[src/rtl/rr_arbiter4_pkg.sv]
// Shared definitions for the 4-way round-robin arbiter.
//   state_t      : FSM state encoding (ST_IDLE = 0, ST_GRANT = 1)
//   HOLD_MAX_DEF : default hold timeout in cycles (0 disables the timeout)
package rr_arbiter4_pkg;

    typedef enum logic {
        ST_IDLE  = 1'b0,
        ST_GRANT = 1'b1
    } state_t;

    localparam int HOLD_MAX_DEF = 16;

endpackage

[src/rtl/rr_arbiter4_if.sv]
// Request/grant bundle between four requesters and the arbiter.
//   req[3:0]     : request lines, req[i] high while requester i wants the resource
//   done         : release strobe from the current owner
//   gnt[3:0]     : one-hot grant, zero when idle
//   gnt_idx[1:0] : index of the current or last owner
//   busy         : a grant is active
//   timeout      : one-cycle pulse after a forced release by the hold timer
// slave  = arbiter side, master = requester side.
interface rr_arbiter4_if;
    logic [3:0] req;
    logic       done;
    logic [3:0] gnt;
    logic [1:0] gnt_idx;
    logic       busy;
    logic       timeout;

    modport master (output req, done, input gnt, gnt_idx, busy, timeout);
    modport slave  (input req, done, output gnt, gnt_idx, busy, timeout);
endinterface

[src/rtl/rr_arbiter4_dec.sv]
// 2-to-4 line decoder. a is the MSB, b the LSB of the select index.
//   a, b   : select inputs
//   y0..y3 : one-hot outputs, y[k] high when {a,b} == k
module decoder2_4 (
    input  logic a,
    input  logic b,
    output logic y0,
    output logic y1,
    output logic y2,
    output logic y3
);
    assign y0 = ~a & ~b;
    assign y1 = ~a &  b;
    assign y2 =  a & ~b;
    assign y3 =  a &  b;
endmodule

[src/rtl/rr_arbiter4.sv]
// Round-robin arbiter for four requesters with an optional hold timeout.
// A grant is held until done, until the owner drops its request, or until
// the hold counter expires; the next scan then starts just past the owner.
//   clk : clock, rising edge
//   rst : asynchronous active-high reset
//   bus : rr_arbiter4_if.slave (req/done in, gnt/gnt_idx/busy/timeout out)
// Parameters: HOLD_MAX (0 disables timeout), CNT_W (2^CNT_W > HOLD_MAX).
module rr_arbiter4
    import rr_arbiter4_pkg::*;
#(
    parameter int HOLD_MAX = HOLD_MAX_DEF,
    parameter int CNT_W    = 5
) (
    input  logic          clk,
    input  logic          rst,
    rr_arbiter4_if.slave  bus
);

    // Last count value before a forced release; unused when HOLD_MAX == 0.
    localparam logic [CNT_W-1:0] CNT_LAST = (HOLD_MAX == 0) ? '0 : CNT_W'(HOLD_MAX - 1);

    state_t           state_q, state_d;
    logic [1:0]       ptr_q, ptr_d;
    logic [1:0]       idx_q, idx_d;
    logic [CNT_W-1:0] cnt_q, cnt_d;
    logic             to_q, to_d;
    logic             hold_exp;
    logic [3:0]       dec_y;

    // First set bit scanning ptr, ptr+1, ptr+2, ptr+3 (mod 4). The loop
    // runs from the farthest slot down so the nearest hit is written last.
    function automatic logic [1:0] rr_pick(input logic [3:0] req, input logic [1:0] ptr);
        logic [1:0] idx;
        rr_pick = ptr;
        for (int k = 3; k >= 0; k--) begin
            idx = ptr + 2'(k);
            if (req[idx]) rr_pick = idx;
        end
    endfunction

    always_ff @(posedge clk or posedge rst) begin
        if (rst) begin
            state_q <= ST_IDLE;
            ptr_q   <= 2'd0;
            idx_q   <= 2'd0;
            cnt_q   <= '0;
            to_q    <= 1'b0;
        end else begin
            state_q <= state_d;
            ptr_q   <= ptr_d;
            idx_q   <= idx_d;
            cnt_q   <= cnt_d;
            to_q    <= to_d;
        end
    end

    always_comb begin
        state_d  = state_q;
        ptr_d    = ptr_q;
        idx_d    = idx_q;
        cnt_d    = cnt_q;
        to_d     = 1'b0;
        hold_exp = 1'b0;
        case (state_q)
            ST_IDLE: begin
                if (|bus.req) begin
                    idx_d   = rr_pick(bus.req, ptr_q);
                    cnt_d   = '0;
                    state_d = ST_GRANT;
                end
            end
            ST_GRANT: begin
                hold_exp = (HOLD_MAX != 0) && (cnt_q == CNT_LAST);
                if (bus.done || !bus.req[idx_q] || hold_exp) begin
                    state_d = ST_IDLE;
                    ptr_d   = idx_q + 2'd1;
                    // Only a forced release flags timeout; done or a dropped
                    // request in the same cycle takes precedence.
                    to_d    = hold_exp && !bus.done && bus.req[idx_q];
                end else if (cnt_q != '1) begin
                    cnt_d = cnt_q + CNT_W'(1);
                end
            end
            default: state_d = ST_IDLE;
        endcase
    end

    decoder2_4 u_dec (
        .a  (idx_q[1]),
        .b  (idx_q[0]),
        .y0 (dec_y[0]),
        .y1 (dec_y[1]),
        .y2 (dec_y[2]),
        .y3 (dec_y[3])
    );

    assign bus.busy    = (state_q == ST_GRANT);
    assign bus.gnt     = dec_y & {4{bus.busy}};
    assign bus.gnt_idx = idx_q;
    assign bus.timeout = to_q;

endmodule

[src/flat_wrapper.sv]
// flat-port wrapper written by rule: the top's interface ports become plain ports
module rr_arbiter4_flat import rr_arbiter4_pkg::*;
#(
    parameter int HOLD_MAX = HOLD_MAX_DEF,
    parameter int CNT_W    = 5
)
  (clk, rst, bus_req, bus_done, bus_gnt, bus_gnt_idx, bus_busy, bus_timeout);
  rr_arbiter4_if bus_i ();
  input  logic clk;
  input  logic rst;
  input wire logic [$bits(bus_i.req)-1:0] bus_req;
  input wire logic [$bits(bus_i.done)-1:0] bus_done;
  output wire logic [$bits(bus_i.gnt)-1:0] bus_gnt;
  output wire logic [$bits(bus_i.gnt_idx)-1:0] bus_gnt_idx;
  output wire logic [$bits(bus_i.busy)-1:0] bus_busy;
  output wire logic [$bits(bus_i.timeout)-1:0] bus_timeout;
  assign bus_i.req = bus_req;
  assign bus_i.done = bus_done;
  assign bus_gnt = bus_i.gnt;
  assign bus_gnt_idx = bus_i.gnt_idx;
  assign bus_busy = bus_i.busy;
  assign bus_timeout = bus_i.timeout;
  rr_arbiter4 #(.HOLD_MAX(HOLD_MAX), .CNT_W(CNT_W)) u_core (.clk(clk), .rst(rst), .bus(bus_i));
endmodule
[config.mk]
export PLATFORM = asap7
export DESIGN_NAME = rr_arbiter4_flat
export DESIGN_NICKNAME = d
export VERILOG_FILES = /design/src/rtl/rr_arbiter4_pkg.sv /design/src/rtl/rr_arbiter4_if.sv /design/src/rtl/rr_arbiter4_dec.sv /design/src/rtl/rr_arbiter4.sv /design/src/flat_wrapper.sv
export SDC_FILE = /design/constraint.sdc
export NUM_CORES = 1
export LEC_CHECK = 0
export ABC_AREA = 1
export BUFFER_PORTS_ARGS = -buffer_cell BUFx2_ASAP7_75t_R
export CAP_MARGIN = 20
export CORE_AREA = 1 1 6.5 6.7
export CORNER = TC
export CTS_CLUSTER_SIZE = 14
export DETAILED_ROUTE_END_ITERATION = 7
export DIE_AREA = 0 0 7.5 7.7
export HOLD_SLACK_MARGIN = 15.0
export PLACE_DENSITY_LB_ADDON = 0.08
export RECOVER_POWER = 50
export SLEW_MARGIN = 5
export SYNTH_ARGS = -nofsm -noshare
export SYNTH_HDL_FRONTEND = slang
export SYNTH_SLANG_ARGS = --single-unit
export TNS_END_PERCENT = 10
[constraint.sdc]
# times in ps, capacitances in fF
create_clock -name clk -period 210 [get_ports clk]
set_input_delay 42 -clock clk [delete_from_list [all_inputs] [get_ports clk]]
set_output_delay 42 -clock clk [all_outputs]
set_load 2 [all_outputs]
==> results.md, run 1 <==
- Number of vias per cell: 4.98
- Post-Place Worst Slack: -30.8 ps
- PnR worst setup slack: -43.9 ps
- Synthesized-area fraction occupied by xor and xnor cells: 2.45%
- Worst Path Required: 168 ps
- Worst-Margin Slew: 97.7 ps
- Final hold violation count: 0
- M2 wire length: 106 µm
- H-Tree Depth: 1
- Rel. slew slack: 69.5%
- Post-Syn Area: 13.1 µm²
- CP arrival: 212 ps
- RSZ-0062 raised after global routing: yes
- M3 Wirelength: 117 µm
- Synth Warn #: 1
- Synth Register Bits: 11
- Critical Path Source Type: register
- Vias in the first global route: 978
- Adder-cell share of the synthesized area: 0%
- Maximum vdd ir drop: 17200 µV
- Layout area overhead: 40.4%
- DRC Markers: 0
- IO Count: 15
- Setup tns final: -486 ps
- Violated checks: negative setup slack
- Crit path cell chain: BUFx6f -> INVx5 -> NAND2x2 -> BUFx3 -> NOR2x1 -> BUFx3
- Clk buf depth: 2
- Core Box Area: 29.5 µm²
- Clk slew on worst S/H paths: 24 ps
- Placer Congestion: 0.492
- Simple-Gate Fraction of Synth Area: 30.4%
- Leakage: 14.4 nW
- Share of the synthesized area in the top cell type: 31.8%
- Largest family of logic cells by synthesized area: simple AND/OR/NAND/NOR gates
- Slowest-stage cell, CP: DFFASRHQNx1
- # nets final: 170
- ANT nets after route: 0
- Register area share after synthesis: 31.8%
- Grt ovf: 0
- Share of post-route cells with drive strength above 1: 43.8%
- Outcome: finished, violations left
- Compound-Gate Fraction of Synth Area: 23.5%
- Antenna Cells: 0
- R2R Setup Slk: -31 ps
- Total CTS buffers: 3
- GRT Overall Usage: 5.52%
- Worst Setup Path Type: reg -> out
- Top_reg_cell synth: DFFASRHQNx1
- Top post-synthesis cells by area: DFFASRHQNx1 32%, NOR2x1 12%, OAI21x1 11%
- Async S/R FF share, synth: 100%
- DP Area: 17.6 µm²
- Overall die width: 7.50 µm
- Tot Pwr: 603 µW
- Critical path's largest stage delay: 76 ps
- Max FO, Critical Path: 3
- Vias: 1005
- Row count: 20
- Port-buffer cells: 14
- Crit path time final: 254 ps
- CP endpoint kind: primary output
- Global-route wire length before repair: 412 µm
- Cell Pwr Density: 32700 nW/µm²
- HP Class: in -> async
- Final Cycle Share: 121%
- Library cells used by synthesis: 25
- Drt first pass iters: 2
- Final Instance Area: 18.4 µm²
- Routed WL per cell: 1.23 µm
- Post-synthesis average cell area: 0.120 µm²
- Wire length on M4: 17 µm
- Slew Viols, Final: 0
- Die Ht: 7.70 µm
- Later-pin clock latency in the skew report: 42 ps
- Final setup viols: 16
- Most used cell, CP: BUFx3
- Initial Util: 44.5%
- Synth area leader: DFFASRHQNx1
- Max Cap Violations: 0
- Die area: 57.8 µm²
- CTS tree: done
- Clock Sinks: 11
- FMAX: 3.94 GHz
- Synthesized instance count: 109
- Root Driver: BUFx2
- Post-DP HPWL: 208 µm
- Total routed wirelength: 248 µm
- Final Skew: 2.56 ps
- Largest net degree at the start of global routing: 12
- First-iteration detailed-routing DRC count: 13
layout by cell type, fill, tap and decap left out, types with 2 or more instances in the layout:
master,synthesis,routed
NAND2x1,6,6
BUFx6f,1,3
AND3x1,4,4
BUFx2,2,14
AO21x2,1,2
AOI22x1,2,2
AOI21x1,3,3
INVx2,2,2
INVx1,17,17
OR2x2,2,2
BUFx3,0,28
OR3x1,4,4
DFFASRHQNx1,11,11
XNOR2x2,2,2
OAI21x1,12,12
OA21x2,6,6
NOR2x1,18,18
TIEHIx1,1,11
AND2x2,7,7
flip-flops by register name (all words and copies together) (netlist names):
register and cells:
u_core.bus.busy 1, u_core.bus.timeout 1, u_core.ptr_q 2, u_core.cnt_q 5
u_core.bus.gnt_idx 2
routing by layer:
layer  part of all wire, %  GRT usage, %
M2                      43          13.1
M3                      47          10.4
M4                     6.9          1.55
M5                     2.4          1.93
M6                       0             0
M7                       0             0
worst max-delay path: cells and delay by family, from the launching register on:
kind | cells | cell delay, ps
flip-flops | 1 | 76
AND/OR/NAND/NOR | 2 | 18
buffers and inverters | 4 | 74
worst paths after layout:
| kind | from | to | depth (start not counted) |
|---|---|---|---|
| min in group clk | bus_done | u_core.cnt_q[1] | 5 |
| max reg2reg | u_core.bus.gnt_idx[0] | u_core.ptr_q[1] | 9 |
| min reg2reg | u_core.cnt_q[3] | u_core.cnt_q[3] | 1 |
| max | u_core.bus.gnt_idx[0] | bus_gnt[1] | 6 |
| min | rst | u_core.bus.gnt_idx[0] | 2 |
| max in group asynchronous | rst | u_core.ptr_q[0] | 2 |
cells in the mapped netlist, types with 2 or more instances:
cell type    instances
AND2x2               7
AND3x1               4
AO21x1               2
AOI21x1              3
AOI22x1              2
BUFx2                2
DFFASRHQNx1         11
INVx1               17
INVx2                2
NAND2x1              6
NOR2x1              18
OA21x2               6
OAI21x1             12
OR2x2                2
OR3x1                4
XNOR2x2              2
final cells by class:
cell class,count,area (µm²)
multi-input combinational,73,7.39
fill,186,11.1
sequential,11,4.17
clock buffer,4,0.423
inverter,20,0.962
tap,40,1.17
timing repair buffer,43,3.81
tie,11,0.481
timing repair:
| action | in CTS | in global routing |
|---|---|---|
| pin swaps | 2 | 2 |
| hold buffers | 0 | 0 |
| setup endpoints to repair | 16 | 17 |
| resized for setup | 4 | 2 |
| setup buffers | 1 | 1 |
where the power goes:
| part | leakage, nW | switching, mW | internal, mW |
|---|---|---|---|
| logic | 12.2 | 0.220 | 0.231 |
| clock network | 0.512 | 0.0238 | 0.0345 |
| registers | 1.73 | 0.0148 | 0.0788 |
cell families (layout without fill, tap and decap cells):
kind of cell              after synthesis  in the layout
and+or+nand+nor                        44             44
AOI/OAI and AO/OA                      27             27
buffers and inverters                  24             67
DFF                                    11             11
xor gates and xnor gates                2              2
other                                   1             11
metrics by stage:
stage,util [%],hold slack [ps],std cells
final,62.5,17.0,202
after floorplan,-,43.6,119
after global placement,59.8,60.7,196
after detailed placement,59.8,60.8,196
after global routing,62.5,17.6,202
after CTS,62.0,17.6,201
Power figures use the tool's default switching activity.
==> run 2, diff against run 1 <==
--- a/config.mk
+++ b/config.mk
@@ -8,16 +8,18 @@
 export ABC_AREA = 1
 export BUFFER_PORTS_ARGS = -buffer_cell BUFx2_ASAP7_75t_R
 export CAP_MARGIN = 20
-export CORE_AREA = 1 1 6.5 6.7
+export CORE_AREA = 1 1 6.9 7.1
 export CORNER = TC
 export CTS_CLUSTER_SIZE = 14
 export DETAILED_ROUTE_END_ITERATION = 7
-export DIE_AREA = 0 0 7.5 7.7
+export DIE_AREA = 0 0 7.9 8.1
 export HOLD_SLACK_MARGIN = 15.0
 export PLACE_DENSITY_LB_ADDON = 0.08
 export RECOVER_POWER = 50
 export SLEW_MARGIN = 5
 export SYNTH_ARGS = -nofsm -noshare
 export SYNTH_HDL_FRONTEND = slang
+export SYNTH_HIERARCHICAL = 1
+export SYNTH_MINIMUM_KEEP_SIZE = 0
 export SYNTH_SLANG_ARGS = --single-unit
 export TNS_END_PERCENT = 10
==> results.md, run 2 <==
- Outcome: finished, violations left
- Violated checks: negative setup slack
- Placer Congestion: 0.543
- Slew Viols, Final: 0
- Die area: 64.0 µm²
- Reg2Reg Depth: 9
- Total routed wirelength: 266 µm
- Share of post-route cells with drive strength above 1: 42.6%
- Most frequent cell after synthesis: NAND2x1
- Routed WL per cell: 1.17 µm
- Crit path time final: 248 ps
- Final Skew: 2.47 ps
- Clock Sinks: 11
- H-Tree Depth: 1
- Clk slew on worst S/H paths: 21 ps
- Cell Pwr Density: 34000 nW/µm²
- Final Cycle Share: 118%
- Setup tns final: -470 ps
- Synthesized-area fraction occupied by xor and xnor cells: 3.18%
- Number of vias per cell: 5.02
- Global-route wire length before repair: 476 µm
- IO Count: 15
- R2R Path Start: u_core/bus.gnt_idx[1]
- Final setup viols: 16
- M3 Wirelength: 128 µm
- Largest family of logic cells by synthesized area: simple AND/OR/NAND/NOR gates
- Most common cell after layout, fill and taps aside: BUFx3
- GRT Overall Usage: 5.81%
- Drt first pass iters: 2
- Async S/R FF share, synth: 100%
- Library cells used by synthesis: 27
- P_int: 402 µW
- Total CTS buffers: 3
- Most frequent cells in the layout: 23 x BUFx3, 19 x NAND2x1, 17 x INVx1, 17 x NOR2x1, 17 x OAI21x1
- Final core utilization: 62.3%
- Sequential Power Share: 14.0%
- RSZ-0062 raised after global routing: yes
- Largest net degree at the start of global routing: 12
- Top_reg_cell synth: DFFASRHQNx1
- Later-pin clock latency in the skew report: 40 ps
- Max reg flops: 5
- M2 wire length: 108 µm
- Compound-Gate Fraction of Synth Area: 21.9%
- Worst hold slack: 18.5 ps
- Register area share after synthesis: 27.6%
- Simple-Gate Fraction of Synth Area: 36.0%
- Worst Setup Path Type: reg -> out
- First-iteration detailed-routing DRC count: 14
- Vias in the first global route: 1170
- CP endpoint kind: primary output
- Vias: 1140
- Initial Util: 43.6%
- Net Switching: 332 µW
- ANT nets after route: 0
- Rel. slew slack: 70.6%
- Final Non-Filler Cells: 227
- Cts hold-fix bufs: 0
- # nets final: 191
- Layout area overhead: 42.7%
- CP arrival: 206 ps
- DRC Markers: 0
- Synth area leader: DFFASRHQNx1
- Post-synthesis average cell area: 0.117 µm²
- Antenna Cells: 0
- Root Driver: BUFx2
- Row count: 22
- Worst Path Required: 168 ps
- Max FO, Critical Path: 6
- Post-Syn Area: 15.1 µm²
- Synth top cells by count: 19 x NAND2x1, 17 x INVx1, 17 x NOR2x1, 17 x OAI21x1, 11 x DFFASRHQNx1
- Maximum vdd ir drop: 19500 µV
- CTS tree: done
- Comb power frac: 80.5%
- Worst reg2reg endpoint: u_core/ptr_q[1]
- Worst-Margin Slew: 94.0 ps
- Post-Place Cells: 216
- Die Ht: 8.10 µm
- Switching part of the total: 45.2%
- R2R Setup Slk: -38 ps
- FMAX: 4.03 GHz
- Final hold violation count: 0
- Critical Path Sink: bus_gnt[2]
- Synthesized instance count: 129
- Max Cap Violations: 0
- Adder-cell share of the synthesized area: 0%
- Synth Register Bits: 11
- Port-buffer cells: 14
- Leakage: 17.8 nW
- Clk buf depth: 2
- Wire length on M4: 19 µm
- HP Class: in -> async
- Share of the synthesized area in the top cell type: 27.6%
- Clock network power share: 5.5%
- Critical Path Source Type: register
- Overall die width: 7.90 µm
- Top post-synthesis cells by area: DFFASRHQNx1 28%, OAI21x1 13%, NAND2x1 11%
- Core Box Area: 34.6 µm²
- Synth Warn #: 34
- Post-DP HPWL: 221 µm
- Worst Setup SP: u_core/bus.gnt_idx[1]
- Top reg by flops: u_core/cnt_q
- Grt ovf: 0
- PnR worst setup slack: -38.3 ps
run 2: cell count changes in the layout (fill, tap and decap cells not counted), sizes merged, moves of 2 or more:
cell and delta:
INV +5, XOR2 +2, OAI21 +5, AND2 +3, AOI22 -2, NAND2 +13, AND3 -4, OR2 -2
OR3 -2, OA21 -3, AOI21 +2
run 2: how the worst min path moves through the flow:
stage	cells past startpoint	to
after floorplan	1	u_core/bus.busy
after global placement	2	u_core/cnt_q[2]
after detailed placement	2	u_core/cnt_q[2]
after CTS	2	u_core/ptr_q[1]
after global routing	2	u_core/cnt_q[2]
final	2	u_core/cnt_q[2]
run 2: layer usage:
| layer | vias up | part of all wire (%) | GRT usage, % |
|---|---|---|---|
| M1 | 492 | - | - |
| M2 | 594 | 41 | 12.7 |
| M3 | 44 | 48 | 11.5 |
| M4 | 10 | 7.1 | 1.95 |
| M5 | 0 | 3.4 | 2.24 |
| M6 | 0 | 0 | 0 |
| M7 | - | 0 | 0 |
run 2: what timing repair did:
action	CTS	global route
endpoints found under the setup margin	16	16
resized for setup	18	9
setup buffers	7	0
pin swaps	6	7
run 2: cell families after synthesis:
group | Yosys count
buf+inv | 29
xor+xnor | 3
other cells | 1
compound gates | 29
flops | 11
simple gates | 56
run 2: power by group through the flow:
stage	Sequential [mW]	Combinational, mW	Clock, mW
after floorplan	0.0999	0.390	0
after global placement	0.106	0.500	0
after detailed placement	0.106	0.503	0
after CTS	0.103	0.569	0.0416
after global routing	0.104	0.619	0.0433
final	0.103	0.591	0.0401
run 2: area by class of cell:
class                   count  area, µm²
fillers                   209       13.1
multi-input cells          88       9.35
repair buffers             44       4.68
flip-flops and latches     11       4.17
inverters                  25       1.33
well taps                  44       1.28
tie cells                  11      0.481
clock buffers               4      0.292
run 2: stage by stage:
stage / worst slack [ps] / area (µm²) / power, mW
after floorplan: -51.3 / 15.6 / 0.490
after global placement: -31.0 / 19.6 / 0.606
after detailed placement: -34.0 / 19.6 / 0.609
after CTS: -40.8 / 21.1 / 0.714
after global routing: -49.0 / 21.6 / 0.767
final: -38.3 / 21.6 / 0.734
run 2: critical path: stages, from the launching register on:
cell         delay [ps]
DFFASRHQNx1          62
BUFx6f               24
INVx5                 9
BUFx12f              17
INVx3                 6
NOR2x1                8
AND2x2               21
BUFx6f               16
==> run 3, diff against run 2 <==
--- a/config.mk
+++ b/config.mk
@@ -5,17 +5,18 @@
 export SDC_FILE = /design/constraint.sdc
 export NUM_CORES = 1
 export LEC_CHECK = 0
-export ABC_AREA = 1
 export BUFFER_PORTS_ARGS = -buffer_cell BUFx2_ASAP7_75t_R
 export CAP_MARGIN = 20
-export CORE_AREA = 1 1 6.9 7.1
+export CORE_AREA = 1 1 6.2 6.4
 export CORNER = TC
+export CTS_CLUSTER_DIAMETER = 20
 export CTS_CLUSTER_SIZE = 14
 export DETAILED_ROUTE_END_ITERATION = 7
-export DIE_AREA = 0 0 7.9 8.1
+export DIE_AREA = 0 0 7.2 7.4
 export HOLD_SLACK_MARGIN = 15.0
 export PLACE_DENSITY_LB_ADDON = 0.08
 export RECOVER_POWER = 50
+export SETUP_SLACK_MARGIN = 40.0
 export SLEW_MARGIN = 5
 export SYNTH_ARGS = -nofsm -noshare
 export SYNTH_HDL_FRONTEND = slang
==> results.md, run 3 <==
- CP arrival: 284 ps
- Slowest-stage cell, CP: DFFASRHQNx1
- Worst Setup Path Type: reg -> reg
- Clock Sinks: 11
- Later-pin clock latency in the skew report: 41 ps
- Post-Syn Area: 11.3 µm²
- First-iteration detailed-routing DRC count: 10
- Final Skew: 3.90 ps
- R2R Setup Slk: -36 ps
- Crit path time final: 246 ps
- Final setup viols: 13
- Port-buffer cells: 14
- Leakage: 13.4 nW
- Max FO, Critical Path: 11
- Maximum vdd ir drop: 14200 µV
- CP endpoint kind: register
- Top reg by flops: u_core/cnt_q
- Die area: 53.3 µm²
- Critical Path Source Type: register
- PnR worst setup slack: -35.8 ps
- Most common cell after layout, fill and taps aside: BUFx3
- Number of vias per cell: 5.27
- IO Count: 15
- Total routed wirelength: 220 µm
- Final Cycle Share: 117%
- Routed WL per cell: 1.24 µm
- Register area share after synthesis: 37.0%
- Worst Path Required: 248 ps
- Row count: 19
- Worst Setup SP: u_core/bus.gnt_idx[0]
- Top_reg_cell synth: DFFASRHQNx1
- Final core utilization: 63.5%
- Setup tns final: -340 ps
- DP Area: 15.5 µm²
- Initial Util: 42.8%
- Antenna Cells: 0
- Cell Pwr Density: 29400 nW/µm²
- Most frequent cells in the layout: 27 x BUFx3, 11 x INVx1, 11 x DFFASRHQNx1, 11 x TIEHIx1, 9 x BUFx2
- Worst path depth: 7
- Die Ht: 7.40 µm
- Outcome: finished, violations left
- Post-Place Cells: 170
- Worst reg2reg endpoint: u_core/cnt_q[0]
- Worst-Margin Slew: 90.0 ps
- Placer Congestion: 0.492
- Rel. slew slack: 71.9%
- Synth Register Bits: 11
- Post-DP HPWL: 182 µm
- Root Driver: BUFx2
- Post-synthesis average cell area: 0.127 µm²
- Top post-synthesis cells by area: DFFASRHQNx1 37%, AND2x2 7.0%, NOR2x1 5.4%
- Critical Path Sink: u_core/cnt_q[0]
- Cts hold-fix bufs: 0
- RSZ-0062 raised after global routing: yes
- R2R Path Start: u_core/bus.gnt_idx[0]
- Worst path bufs/invs: 2
- Vias: 933
- DRC Markers: 0
- Vias in the first global route: 921
- Drt first pass iters: 2
- CTS tree: done
- Most frequent cell after synthesis: INVx1
- Grt ovf: 0
- Largest net degree at the start of global routing: 12
- Async S/R FF share, synth: 100%
- Most used cell, CP: OA211x2
- ANT nets after route: 0
- Total CTS buffers: 3
- Share of post-route cells with drive strength above 1: 50.4%
- GRT Overall Usage: 5.89%
- Slew Viols, Final: 0
- Crit path cell chain: BUFx3 -> NAND2x1 -> OA211x2 -> OR3x1 -> BUFx6f -> OA211x2 -> AO21x1
- Reg2Reg Depth: 7
- Max reg flops: 5
- Overall die width: 7.20 µm
- Max Cap Violations: 0
- FMAX: 4.07 GHz
- Clk buf depth: 2
- Final Instance Area: 16.7 µm²
- Synth Warn #: 34
- Violated checks: negative setup slack
- Clk slew on worst S/H paths: 24 ps
- Layout area overhead: 48.4%
- Core Box Area: 26.3 µm²
- HP Class: in -> async
- Synthesized instance count: 89
- Final Non-Filler Cells: 177
- Final hold violation count: 0
- Largest delay contributor family on the critical path: compound AO/OA/AOI/OAI gates
- Library cells used by synthesis: 24
- Synth top cells by count: 13 x INVx1, 11 x DFFASRHQNx1, 9 x AND2x2
- # nets final: 147
- Share of the synthesized area in the top cell type: 37.0%
- H-Tree Depth: 1
- Global-route wire length before repair: 389 µm
- Synth area leader: DFFASRHQNx1
- Critical path's largest stage delay: 61 ps
-- run 3: changes by cell type after synthesis, sizes merged, moves of 3 or more --
cell	before	now
NAND2	20	4
OAI21	17	4
NOR2	19	7
INV	25	15
AO21	2	6
OA211	1	5
OR3	2	6
AND3	0	3
AOI21	5	2
-- run 3: final cells by class --
type                    instances  area (µm²)
fillers                       157        9.59
inverters                      15       0.773
repair buffers                 39        3.67
well taps                      38        1.11
multi-input cells              59        6.09
clock buffers                   4       0.423
tie cells                      11       0.481
flip-flops and latches         11        4.17
-- run 3: stage by stage --
| stage | power [mW] | hold slack (ps) | worst slack [ps] |
|---|---|---|---|
| floorplan | 0.302 | 43.6 | -36.2 |
| global placement | 0.392 | 57.4 | -26.4 |
| detailed placement | 0.394 | 58.2 | -27.9 |
| CTS | 0.484 | 17.0 | -36.0 |
| global route | 0.511 | 17.4 | -40.3 |
| finish | 0.492 | 15.4 | -35.8 |
-- run 3: power breakdown --
group          total [mW]  switching, mW  internal [mW]
Clock              0.0565         0.0220         0.0345
Sequential         0.0970         0.0142         0.0828
Combinational       0.338          0.148          0.190
-- run 3: how the worst min path moves through the flow --
stage	startpoint	to	slack [ps]
after floorplan	rst	u_core/bus.busy	44
after global placement	u_core/cnt_q[4]	u_core/cnt_q[4]	57
after detailed placement	u_core/cnt_q[4]	u_core/cnt_q[4]	58
after CTS	rst	u_core/cnt_q[3]	17
after global routing	rst	u_core/cnt_q[3]	17
final	rst	u_core/cnt_q[3]	15
-- run 3: cells by family after synthesis --
| kind of cell | after synthesis | share of synthesized area [%] |
|---|---|---|
| flops | 11 | 37.0 |
| buf+inv | 18 | 9.70 |
| simple gates | 34 | 27.3 |
| other cells | 1 | 0.388 |
| compound gates | 24 | 24.2 |
| xor+xnor | 1 | 1.42 |
-- run 3: worst reg2reg max path, stage by stage, from the launching register on --
cell and delay (ps):
DFFASRHQNx1 61, BUFx3 25, NAND2x1 10, OA211x2 37, OR3x1 31, BUFx6f 24, OA211x2 34, AO21x1 22
-- run 3: what timing repair did --
action / in CTS / in global routing
setup endpoints to repair: 18 / 18
resized for setup: 16 / 7
setup buffers: 3 / 0
pin swaps: 3 / 2
gates cloned: 0 / 0
-- run 3: metal layers --
metal / wire length, µm / vias to the layer above / track usage, %
M1: - / 385 / -
M2: 89 / 485 / 12.9
M3: 103 / 48 / 11.6
M4: 16 / 15 / 1.92
M5: 10 / 0 / 2.51
M6: 0 / 0 / 0
M7: 0 / - / 0
